==> src/rtl/selection_sort_ctrl.sv <==
// Selection-sort control/compare stage: scans a synchronous-read array, strobes the
// external running-minimum register, and swaps each pass's minimum into position i.
module selection_sort_ctrl #(
    parameter int DATA_WIDTH = 8,
    parameter int ADDR_WIDTH = 4
) (
    input  logic                  i_clk,
    input  logic                  i_rst_n,
    input  logic                  i_start,
    input  logic [ADDR_WIDTH:0]   i_len,
    output logic                  o_busy,
    output logic                  o_done,
    output logic                  o_rd_en,
    output logic [ADDR_WIDTH-1:0] o_rd_addr,
    input  logic [DATA_WIDTH-1:0] i_rd_data,
    output logic                  o_wr_en,
    output logic [ADDR_WIDTH-1:0] o_wr_addr,
    output logic [DATA_WIDTH-1:0] o_wr_data,
    output logic                  o_upd_sel,
    output logic                  o_upd_en,
    output logic [DATA_WIDTH-1:0] o_value_i,
    output logic [DATA_WIDTH-1:0] o_value_j,
    input  logic [DATA_WIDTH-1:0] i_value_smallest
);

    localparam logic [ADDR_WIDTH:0]   MAX_LEN_C = {1'b1, {ADDR_WIDTH{1'b0}}};
    localparam logic [ADDR_WIDTH:0]   TWO_C     = {{(ADDR_WIDTH-1){1'b0}}, 2'b10};
    localparam logic [ADDR_WIDTH:0]   ONE_LEN_C = {{ADDR_WIDTH{1'b0}}, 1'b1};
    localparam logic [ADDR_WIDTH-1:0] ONE_IDX_C = {{(ADDR_WIDTH-1){1'b0}}, 1'b1};

    typedef enum logic [3:0] {
        S_IDLE   = 4'd0,
        S_RD_I   = 4'd1,
        S_LD_I   = 4'd2,
        S_RD_J   = 4'd3,
        S_CMP    = 4'd4,
        S_SWAP_A = 4'd5,
        S_SWAP_B = 4'd6,
        S_NEXT   = 4'd7,
        S_DONE   = 4'd8
    } state_t;

    state_t                  state_r, state_s;
    logic [ADDR_WIDTH-1:0]   i_idx_r, i_idx_s;
    logic [ADDR_WIDTH-1:0]   j_idx_r, j_idx_s;
    logic [ADDR_WIDTH-1:0]   min_idx_r, min_idx_s;
    logic [DATA_WIDTH-1:0]   val_i_r, val_i_s;
    logic [ADDR_WIDTH:0]     len_r, len_s;
    logic [ADDR_WIDTH:0]     len_clamp_s;
    logic [ADDR_WIDTH:0]     len_m1_s;
    logic [ADDR_WIDTH-1:0]   i_next_s;

    // State and datapath registers; reset clears everything so no write can follow reset
    always_ff @(posedge i_clk or negedge i_rst_n) begin
        if (!i_rst_n) begin
            state_r   <= S_IDLE;
            i_idx_r   <= {ADDR_WIDTH{1'b0}};
            j_idx_r   <= {ADDR_WIDTH{1'b0}};
            min_idx_r <= {ADDR_WIDTH{1'b0}};
            val_i_r   <= {DATA_WIDTH{1'b0}};
            len_r     <= {(ADDR_WIDTH+1){1'b0}};
        end else begin
            state_r   <= state_s;
            i_idx_r   <= i_idx_s;
            j_idx_r   <= j_idx_s;
            min_idx_r <= min_idx_s;
            val_i_r   <= val_i_s;
            len_r     <= len_s;
        end
    end

    // Next-state logic and strobes; read data is consumed the cycle it arrives
    always_comb begin
        state_s     = state_r;
        i_idx_s     = i_idx_r;
        j_idx_s     = j_idx_r;
        min_idx_s   = min_idx_r;
        val_i_s     = val_i_r;
        len_s       = len_r;
        o_busy      = 1'b0;
        o_done      = 1'b0;
        o_rd_en     = 1'b0;
        o_rd_addr   = {ADDR_WIDTH{1'b0}};
        o_wr_en     = 1'b0;
        o_wr_addr   = {ADDR_WIDTH{1'b0}};
        o_wr_data   = {DATA_WIDTH{1'b0}};
        o_upd_sel   = 1'b0;
        o_upd_en    = 1'b0;
        o_value_i   = {DATA_WIDTH{1'b0}};
        o_value_j   = {DATA_WIDTH{1'b0}};
        len_clamp_s = (i_len > MAX_LEN_C) ? MAX_LEN_C : i_len;
        len_m1_s    = len_r - ONE_LEN_C;
        i_next_s    = i_idx_r + ONE_IDX_C;

        case (state_r)
            S_IDLE: begin
                if (i_start) begin
                    len_s   = len_clamp_s;
                    i_idx_s = {ADDR_WIDTH{1'b0}};
                    state_s = (len_clamp_s < TWO_C) ? S_DONE : S_RD_I;
                end else begin
                    state_s = S_IDLE;
                end
            end
            S_RD_I: begin
                o_busy    = 1'b1;
                o_rd_en   = 1'b1;
                o_rd_addr = i_idx_r;
                state_s   = S_LD_I;
            end
            S_LD_I: begin
                o_busy    = 1'b1;
                o_value_i = i_rd_data;
                o_upd_sel = 1'b1;
                val_i_s   = i_rd_data;
                min_idx_s = i_idx_r;
                j_idx_s   = i_next_s;
                state_s   = S_RD_J;
            end
            S_RD_J: begin
                o_busy    = 1'b1;
                o_rd_en   = 1'b1;
                o_rd_addr = j_idx_r;
                state_s   = S_CMP;
            end
            S_CMP: begin
                o_busy    = 1'b1;
                o_value_j = i_rd_data;
                // Strict compare keeps the first occurrence on ties
                if (i_rd_data < i_value_smallest) begin
                    o_upd_en  = 1'b1;
                    min_idx_s = j_idx_r;
                end else begin
                    o_upd_en  = 1'b0;
                    min_idx_s = min_idx_r;
                end
                if ({1'b0, j_idx_r} == len_m1_s) begin
                    state_s = S_SWAP_A;
                end else begin
                    j_idx_s = j_idx_r + ONE_IDX_C;
                    state_s = S_RD_J;
                end
            end
            S_SWAP_A: begin
                o_busy = 1'b1;
                if (min_idx_r != i_idx_r) begin
                    o_wr_en   = 1'b1;
                    o_wr_addr = min_idx_r;
                    o_wr_data = val_i_r;
                end else begin
                    o_wr_en   = 1'b0;
                end
                state_s = S_SWAP_B;
            end
            S_SWAP_B: begin
                o_busy = 1'b1;
                if (min_idx_r != i_idx_r) begin
                    o_wr_en   = 1'b1;
                    o_wr_addr = i_idx_r;
                    o_wr_data = i_value_smallest;
                end else begin
                    o_wr_en   = 1'b0;
                end
                state_s = S_NEXT;
            end
            S_NEXT: begin
                o_busy  = 1'b1;
                i_idx_s = i_next_s;
                if ({1'b0, i_next_s} == len_m1_s) begin
                    state_s = S_DONE;
                end else begin
                    state_s = S_RD_I;
                end
            end
            S_DONE: begin
                o_done  = 1'b1;
                state_s = S_IDLE;
            end
            default: begin
                state_s = S_IDLE;
            end
        endcase
    end

endmodule

==> config.mk <==
export PLATFORM = ihp-sg13g2
export DESIGN_NAME = selection_sort_ctrl
export DESIGN_NICKNAME = d
export VERILOG_FILES = /design/src/rtl/selection_sort_ctrl.sv
export SDC_FILE = /design/constraint.sdc
export NUM_CORES = 1
export LEC_CHECK = 0
export BUFFER_PORTS_ARGS = -buffer_cell sg13g2_buf_2
export CORE_AREA = 20 20 104 107
export CTS_CLUSTER_SIZE = 8
export DETAILED_ROUTE_END_ITERATION = 7
export DIE_AREA = 0 0 124 127
export GPL_ROUTABILITY_DRIVEN = 0
export GPL_TIMING_DRIVEN = 0
export PLACE_DENSITY = 0.82
export SYNTH_ARGS = -nofsm -noshare
export SYNTH_HDL_FRONTEND = slang
export SYNTH_SLANG_ARGS = --single-unit
==> constraint.sdc <==
create_clock -name i_clk -period 2.8 [get_ports i_clk]
set_clock_uncertainty 0.1 [all_clocks]
set_input_delay 0.56 -clock i_clk [delete_from_list [all_inputs] [get_ports i_clk]]
set_output_delay 0.56 -clock i_clk [all_outputs]
set_load 0.05 [all_outputs]
==> run metrics, run 1 <==
Wirelength per Cell=approximately 25 um; setup_tns=0 ns; Hold Crit Class=reg2reg; # setup viols final=0; commonest non-fill, non-tap cell in the layout=buf_2; status=complete, no violations; kind of critical path=reg2out; P_leak=roughly 0.17 uW; Post CTS Setup Buffer Count=0; R2R Path End=min_idx_r[3]; via count=about 2300; Distinct cells, synth=29; Hold Crit Depth=2; worst-margin pin slew=0.295 ns; Final nets=roughly 400; core box area=around 6900 um^2; Final Util=roughly two thirds; vias in the first global route=around 2200; xor/xnor share of the synthesized area=about 4.3%; grt total ovfl=0; RR Startpoint=state_r[3]; VDD IR max=roughly 4400 uV; clock-pin slew on the worst setup and hold paths=about 0.04 ns; commonest cells after routing, fill and taps aside=63 x buf_2, 49 x nor2_1, 33 x buf_1; Starting Density=between 50 and 60%; WL Metal2=between 4 and 5 mm; post-synthesis compound-gate area fraction=about 21%; H-tree Lvls=3; port bufs=61; Arr. time, crit path=approximately 1.7 ns; mux cell area share after synthesis=less than 1%; violation count after the first detailed-route iteration=191; design area=roughly 4600 um^2; Metal4 wire len=approximately 690 um; final std cells w/o fill=roughly 370; die area=roughly 16000 um^2; worst setup margin=0.424 ns; Slew headroom=88.2%; row cnt=22; clock sinks=29; Final ANT Viol Nets=0; final hold violations=0; pwr dens=around 500 nW/um^2; Vias per Instance=a little over 6; ratio of cells with drive above 1 in the final layout=20.6%; R2R depth=8; Hold-fix buffers, CTS=0; placed cell area=about 4400 um^2; P&R area growth vs syn=22.6%; Post-Syn Area=3740 um^2; largest family of logic cells by synthesized area=simple AND/OR/NAND/NOR gates; CTS root buffer=buf_4; Final Max Tran Viols=0; Hold EP=len_r[1]; syn_nets=just over 300; syn_area_per_cell=~13 um^2; Worst Path Max Fanout=8; Tap Cells=0; Ports=62; Critical Path Source Type=flip-flop; router iterations before antenna repair=4; max-fanout violation count=0; worst path required time=2.14 ns; Crit. End Element=output pin; Cells after Synth=~280; Seq cells post-synth=29; Post-route DRC=0; R2R setup slack=~1.2 ns; fmax=~0.42 GHz; Max Buffers Root-to-Sink=2; critical hold path startpoint=len_r[1]; simple-gate share of the synthesized area=30.0%; CTS Buf Count=9; pre-CTS setup slack=approximately 0.68 ns; initial antenna violation count=0; Post-DP HPWL=~7.4 mm; min Tclk post-route=2.38 ns; Seq/Total Area, Yosys=~38%; Post-Route WL=approximately 9.2 mm; Metal3 routed wirelength=4.21 mm; CTS resizes=0; RSZ-0062 raised after global routing=false; die height=127 um; Ys Warns=1; gr usage total=just over 8%; period utilization=~85%; first-pass GRT wire length=~14 mm; largest net degree at the start of global routing=9; Clock Latency Late Sink=around 0.22 ns; Die W=about 120 um; diode count=0; number of max-cap violations=0; placed instance count=around 360; CTS tree=done
## critical path, cell delays in order, from the launching register on
cell and delay, ns:
dfrbpq_1 0.22, buf_1 0.12, buf_1 0.17, nand2b_1 0.11
nor2_1 0.17, buf_1 0.16, buf_1 0.19, a22oi_1 0.11
nor2_1 0.07, buf_2 0.16
## cells in the mapped netlist
| library cell | count | area share, % |
|---|---|---|
| nor2_1 | 49 | 9.5 |
| dfrbpq_1 | 29 | 38 |
| o21ai_1 | 23 | 5.6 |
| a22oi_1 | 20 | 5.8 |
| inv_1 | 20 | 2.9 |
| nand2_1 | 15 | 2.9 |
| buf_1 | 13 | 2.5 |
| nand2b_1 | 13 | 3.1 |
| a21o_1 | 12 | 4.1 |
| and2_1 | 11 | 2.7 |
| nand3_1 | 11 | 2.7 |
| a21oi_1 | 10 | 2.4 |
| nor2b_1 | 9 | 2.2 |
| xor2_1 | 8 | 3.1 |
| a221oi_1 | 7 | 2.7 |
| nor3_1 | 6 | 1.5 |
| nor4_1 | 6 | 1.7 |
| or2_1 | 3 | 0.73 |
| xnor2_1 | 3 | 1.2 |
| buf_2 | 2 | 0.48 |
| buf_4 | 2 | 0.78 |
| nand4_1 | 2 | 0.58 |
| and4_1 | 1 | 0.39 |
| mux2_1 | 1 | 0.48 |
| nand3b_1 | 1 | 0.34 |
| nor3_2 | 1 | 0.44 |
| nor4_2 | 1 | 0.58 |
| or3_1 | 1 | 0.34 |
| or3_2 | 1 | 0.39 |
## through the flow
| step | total power, uW | hold WS [ns] |
|---|---|---|
| 2_1_floorplan | 1780 | 0.181 |
| 4_1_cts | 2370 | 0.190 |
| 6_report | 2360 | 0.187 |
| 3_3_place_gp | 2060 | 0.194 |
| 5_1_grt | 2500 | 0.197 |
| 3_5_place_dp | 2140 | 0.179 |
## metal layers
layer | global-route usage, % | vias to the layer above | share of wire, %
Metal5 | 0 | - | 0.31
Metal4 | 0 | 4 | 7.5
Metal3 | 12.1 | 101 | 46
Metal2 | 21.5 | 1036 | 47
Metal1 | - | 1174 | -
## flip-flops by register name, summed over array words and instances, names as in the netlist
register   count
val_i_r        8
len_r          5
min_idx_r      4
state_r        4
j_idx_r        4
i_idx_r        4
## how the worst max path moves through the flow
stage | start | endpoint | slack (ns)
floorplan | i_rd_data[5] | o_upd_en | 0.88
global placement | i_value_smallest[0] | o_upd_en | 0.67
detailed placement | i_value_smallest[0] | o_upd_en | 0.68
CTS | state_r[1] | o_wr_addr[2] | 0.44
global route | state_r[1] | o_wr_data[1] | 0.28
finish | state_r[1] | o_wr_data[6] | 0.42
## power by group
| group | internal (uW) | switching (uW) | total (uW) |
|---|---|---|---|
| clock | 120 | 103 | 224 |
| sequential | 829 | 106 | 935 |
| combinational | 431 | 772 | 1200 |
## logic make-up (layout without fill, tap and decap cells)
family | Yosys count | count (layout)
compound gates | 72 | 72
xor+xnor | 11 | 11
buf+inv | 37 | 130
flops | 29 | 29
mux | 1 | 1
simple gates | 131 | 131
## area by class of cell
| type | count | area, um^2 |
|---|---|---|
| Clock buffer | 9 | 131 |
| Sequential cell | 29 | 1420 |
| Multi-Input combinational cell | 215 | 2070 |
| Inverter | 20 | 109 |
| Timing Repair Buffer | 81 | 699 |
| Buffer | 17 | 142 |
| Clock inverter | 3 | 16.3 |
| Fill cell | 393 | 2360 |
Power figures use the tool's default switching activity.
==> inputs of run 2 (changes only) <==
Settings changed: CORE_AREA 20 20 104 107 to 20 20 105 108, DIE_AREA 0 0 124 127 to 0 0 125 128, PLACE_DENSITY 0.82 to 0.81.
Clock period 2.8 ns to 2.25 ns, I/O delays scaled along.
==> run 2 against run 1 <==
Effect of this change: hold slack improved by 0.0072 ns; first-iteration DRC count shrank 32%; setup slack got worse by 0.27 ns; largest power group unchanged; critical path depth down 1; flip-flop and latch count unchanged; critical path type unchanged.
==> run metrics, run 2 (same netlist as run 1, synthesis figures left out) <==
max-fanout violation count=0 (unchanged); Worst setup startpoint=state_r[3]; min Tclk post-route=roughly 2.1 ns; clock-pin slew on the worst setup and hold paths=0.04 ns (about the same); gr usage total=8.11% (+0.035 points); ratio of cells with drive above 1 in the final layout=22.7% (+2.1 points); Final nets=398 (+0.25%); commonest non-fill, non-tap cell in the layout=buf_2; H-tree Lvls=3 (unchanged); CTS root buffer=buf_4; status=complete, no violations; Vias per Instance=6.36 (+2.8%); Ports=62 (unchanged); hold_ws=0.194 ns (+0.00719 ns); final hold violations=0 (unchanged); Top reg by flops=val_i_r; die height=128 um (+0.79%); Hold Crit Class=reg2reg; P_leak=0.172 uW (+3.3%); Wirelength per Cell=25.2 um (+2.2%); Critical Path Source Type=flip-flop; Reg power frac=39.3% (-0.3 points); CTS tree=done; Cell Int Power=1730 uW (+25%); diode count=0 (unchanged); Arr. time, crit path=1.54 ns (-0.18 ns); number of max-cap violations=0 (unchanged); core box area=7030 um^2 (+1.1%); kind of critical path=reg2out; Post-route DRC=0 (unchanged); Final ANT Viol Nets=0 (unchanged); clock sinks=29 (unchanged); Tap Cells=0 (unchanged); CTS Buf Count=9 (unchanged); row cnt=22 (unchanged); top flop regs=val_i_r (8), len_r (5); Crit. End Element=output pin; fmax=approximately 0.48 GHz; largest net degree at the start of global routing=9 (unchanged); initial antenna violation count=0 (unchanged); # setup viols final=0 (unchanged); worst-margin pin slew=0.340 ns (+0.0445 ns); Post-Route WL=9.47 mm (+2.5%); violation count after the first detailed-route iteration=129 (-32%); max FFs per register=8 (unchanged); Psw=1260 uW (+28%); first-pass GRT wire length=14.4 mm (+1.6%); Combinational Power Share=51.2% (+0.3 points); pre-CTS setup slack=0.224 ns (-0.452 ns); Final Max Tran Viols=0 (unchanged); worst path required time=1.70 ns (-0.44 ns); Starting Density=53.3% (-0.61 points); period utilization=approximately 93%; P&R area growth vs syn=23.7%; fillers=395 (+0.51%); commonest cells after routing, fill and taps aside=67 x buf_2, 48 x nor2_1, 30 x buf_1; RR Startpoint=state_r[3]; router iterations before antenna repair=4 (unchanged); Post-DP HPWL=7.61 mm (+3.0%); die area=16000 um^2 (+1.6%); final std cells w/o fill=375 (+0.27%); RSZ-0062 raised after global routing=false; setup_tns=0 ns (unchanged); Slew headroom=86.4% (-1.8 points); VDD IR max=4940 uV (+13%); Clock Latency Late Sink=0.22 ns (about the same); Die W=125 um (+0.81%); port bufs=61 (unchanged); critical hold path startpoint=len_r[1]; placed instance count=362 (unchanged); sw frac=42.1% (+0.56 points); via count=2386 (+3.1%); clock share of power=9.5% (about the same); grt total ovfl=0 (unchanged); Max Buffers Root-to-Sink=2 (unchanged); pwr dens=644 nW/um^2 (+25%); Worst Path Max Fanout=8 (unchanged); worst setup margin=0.155 ns (-0.269 ns); vias in the first global route=2255 (+3.5%)
==> run 2: critical path, cell delays in order (launching register included) <==
cell and delay (ns):
dfrbpq_1 0.23, nand2b_2 0.18, nor2_1 0.11, buf_2 0.11, buf_1 0.18, nand4_1 0.16
a21o_1 0.15, o21ai_1 0.04, buf_2 0.17
==> run 2: metal layers <==
layer | track usage, % | wire length (um) | vias up | share of wire [%]
Metal5 | 0 | 17 | - | 0.18
Metal4 | 0.212 | 659 | 2 | 7.0
Metal3 | 12.9 | 4380 | 104 | 46
Metal2 | 20.4 | 4410 | 1100 | 47
Metal1 | - | - | 1180 | -
==> run 2: per-stage QoR <==
stage / total power, uW / util, % / instance area, um^2
floorplan: 2210 / - / 3740
detailed placement: 2670 / 63.2 / 4440
global placement: 2580 / 61.2 / 4300
global route: 3150 / 65.9 / 4630
CTS: 2970 / 65.5 / 4600
finish: 2980 / 65.9 / 4630
==> run 2: final cells by class <==
| class | instances | area [um^2] | share of cell area (%) |
|---|---|---|---|
| timing repair buffer | 82 | 713 | 15.4 |
| clock buffer | 9 | 131 | 2.82 |
| buffer | 17 | 142 | 3.06 |
| multi-input combinational | 215 | 2100 | 45.4 |
| clock inverter | 3 | 16.3 | 0.353 |
| sequential | 29 | 1420 | 30.7 |
| inverter | 20 | 109 | 2.35 |
==> run 2: worst paths after layout <==
kind	depth (start not counted)	to	slack, ns
worst max-delay path	8	o_upd_en	0.16
worst min-delay path	2	len_r[1]	0.19
worst max register to register	9	min_idx_r[3]	0.61
worst min register to register	2	len_r[1]	0.19
max in group asynchronous	3	len_r[3]	1.32
min in group asynchronous	3	val_i_r[4]	0.66
==> run 2: repair_timing <==
action | in CTS | in global routing
resized for setup | 1 | 7
endpoints found under the hold margin | 0 | 0
setup buffers | 0 | 1
pin swaps | 0 | 1
setup endpoints to repair | 8 | 9
hold buffers | 0 | 0
==> run 2: power groups by stage <==
stage          clock network, uW  registers (uW)  logic, uW
6_report                     283            1170       1530
3_5_place_dp                   0            1180       1490
5_1_grt                      310            1190       1640
3_3_place_gp                   0            1180       1400
2_1_floorplan                  0            1140       1070
4_1_cts                      290            1170       1510
==> inputs of run 3 (changes only) <==
Settings changed: CORE_AREA 20 20 105 108 to 20 20 109 112, DIE_AREA 0 0 125 128 to 0 0 129 132, PLACE_DENSITY 0.81 to 0.77.
Clock period 2.25 ns to 1.9 ns, I/O delays scaled along.
==> run 3 against run 2 <==
Effect of this change: sequential power increased by 19%; core utilization decreased by 2.5 points; sequential share of layout area is 1.5 points lower; combinational power grew 27%; global-route usage down 0.84 points; critical path depth did not move; clock-buffer cell count unchanged; hold slack got worse by 0.011 ns; largest cell class unchanged.
==> run metrics, run 3 (same netlist as run 1, synthesis figures left out) <==
status=complete, no violations; Arr. time, crit path=1.36 ns (-0.18 ns); Slew headroom=87.2% (+0.74 points); CTS tree=done; placed instance count=362 (unchanged); slowest cell on the critical path=dfrbpq_2; Hold-fix buffers, CTS=0 (unchanged); CP most frequent cell=buf_4; multi-input logic area=2120 um^2 (+0.78%); gr usage total=7.27% (-0.84 points); CTS root buffer=buf_4; RSZ-0062 raised after global routing=false; row cnt=23 (+4.5%); Crit path max-delay family=buffers and inverters; min Tclk post-route=approximately 1.8 ns; commonest non-fill, non-tap cell in the layout=buf_2; largest net degree at the start of global routing=9 (unchanged); Die W=129 um (+3.2%); max-fanout violation count=0 (unchanged); kind of critical path=reg2out; P&R area growth vs syn=30.8%; Vias per Instance=6.16 (-3.1%); vias in the first global route=2301 (+2.0%); Worst Path Max Fanout=8 (unchanged); fillers=412 (+4.3%); port bufs=61 (unchanged); Crit. End Element=output pin; max FFs per register=8 (unchanged); Final Max Tran Viols=0 (unchanged); Post-DP HPWL=7.29 mm (-4.1%); Starting Density=48.5% (-4.8 points); period utilization=96.6%; first-pass GRT wire length=14.0 mm (-2.6%); register area=1430 um^2 (+0.51%); Top reg by flops=val_i_r; fmax=0.545 GHz; ratio of cells with drive above 1 in the final layout=26.5% (+3.9 points); via count=2392 (+0.25%); Final nets=411 (+3.3%); Post-Route WL=9.67 mm (+2.2%); P_leak=0.208 uW (+21%); grt total ovfl=0 (unchanged); top flop regs=val_i_r (8), len_r (5); worst path required time=1.42 ns (-0.28 ns); critical path cell sequence=or2_1 -> nor2_2 -> buf_2 -> buf_4 -> nand4_1 -> a21o_1 -> o21ai_1 -> buf_4; core box area=7720 um^2 (+9.9%); final hold violations=0 (unchanged); Buf+Inv Stages, Crit Path=3 (unchanged); worst-margin pin slew=0.321 ns (-0.0185 ns); Tot Pwr=3670 uW (+23%); Clock Latency Late Sink=0.22 ns (about the same); die height=132 um (+3.1%); die area=17000 um^2 (+6.4%); initial antenna violation count=0 (unchanged); final std cells w/o fill=388 (+3.5%); R2R setup slack=0.31 ns (-0.30 ns); violation count after the first detailed-route iteration=168 (+30%); pre-CTS setup slack=-0.0269 ns (-0.251 ns); Wirelength per Cell=24.9 um (-1.3%); clock sinks=29 (unchanged); H-tree Lvls=3 (unchanged); Max Buffers Root-to-Sink=2 (unchanged); commonest cells after routing, fill and taps aside=62 x buf_2, 42 x nor2_1, 34 x buf_1; CP max stage delay=0.21 ns (-0.02 ns); CTS Buf Count=9 (unchanged); number of max-cap violations=0 (unchanged); Hold Crit Class=reg2reg; pwr dens=750 nW/um^2 (+16%); Post-route DRC=0 (unchanged); Ports=62 (unchanged); Tap Cells=0 (unchanged); router iterations before antenna repair=4 (unchanged); Final ANT Viol Nets=0 (unchanged); worst setup margin=0.0643 ns (-0.0909 ns); diode count=0 (unchanged); # setup viols final=0 (unchanged); VDD IR max=7580 uV (+53%); Critical Path Source Type=flip-flop; clock-pin slew on the worst setup and hold paths=0.04 ns (about the same)
[run 3: cell count changes in the layout (fill, tap and decap cells not counted), sizes merged]
cell / change
buf: +13
[run 3: power breakdown]
part / total, uW / internal [uW] / switching, uW
combinational: 1950 / 760 / 1190
clock: 332 / 178 / 155
sequential: 1390 / 1230 / 166
total: 3670 / 2170 / 1510
[run 3: final timing paths]
path                            startpoint          to  cells past startpoint
worst min-delay path              len_r[1]    len_r[1]                      2
max in group asynchronous          i_rst_n  val_i_r[2]                      3
worst min register to register    len_r[1]    len_r[1]                      2
worst max register to register  j_idx_r[0]  j_idx_r[2]                      9
worst max-delay path            state_r[1]    o_upd_en                      8
min in group asynchronous          i_rst_n  state_r[1]                      3
[run 3: cell type report]
type | instances | area share (%)
Clock inverter | 3 | 0.333
Timing Repair Buffer | 96 | 19.5
Multi-Input combinational cell | 215 | 43.2
Buffer | 16 | 2.85
Sequential cell | 29 | 29.2
Clock buffer | 9 | 2.67
Inverter | 20 | 2.22
[run 3: worst min-delay path, cell delays in order, from the launching register on]
cell,delay (ns)
dfrbpq_1,0.18
nand2_1,0.04
o21ai_1,0.04
[run 3: metal layers]
layer   track usage [%]  wire, um  up-vias
Metal1                -         -     1204
Metal2             17.3      4900     1130
Metal3             12.2      4490       58
Metal4                0       278        0
Metal5                0         0        -
[run 3: repair_timing]
item / in CTS / in global routing
setup endpoints to repair: 15 / 15
pin swaps: 4 / 4
gates cloned: 0 / 0
setup buffers: 6 / 9
resized for setup: 17 / 29
[run 3: through the flow]
step | hold slack [ns] | utilization, % | area [um^2] | TNS (ns)
after global routing | 0.202 | 63.4 | 4900 | 0
final | 0.183 | 63.4 | 4900 | 0
after floorplan | 0.181 | - | 3740 | 0
after CTS | 0.185 | 60.9 | 4700 | 0
after global placement | 0.198 | 55.7 | 4300 | 0
after detailed placement | 0.175 | 57.6 | 4440 | -0.171
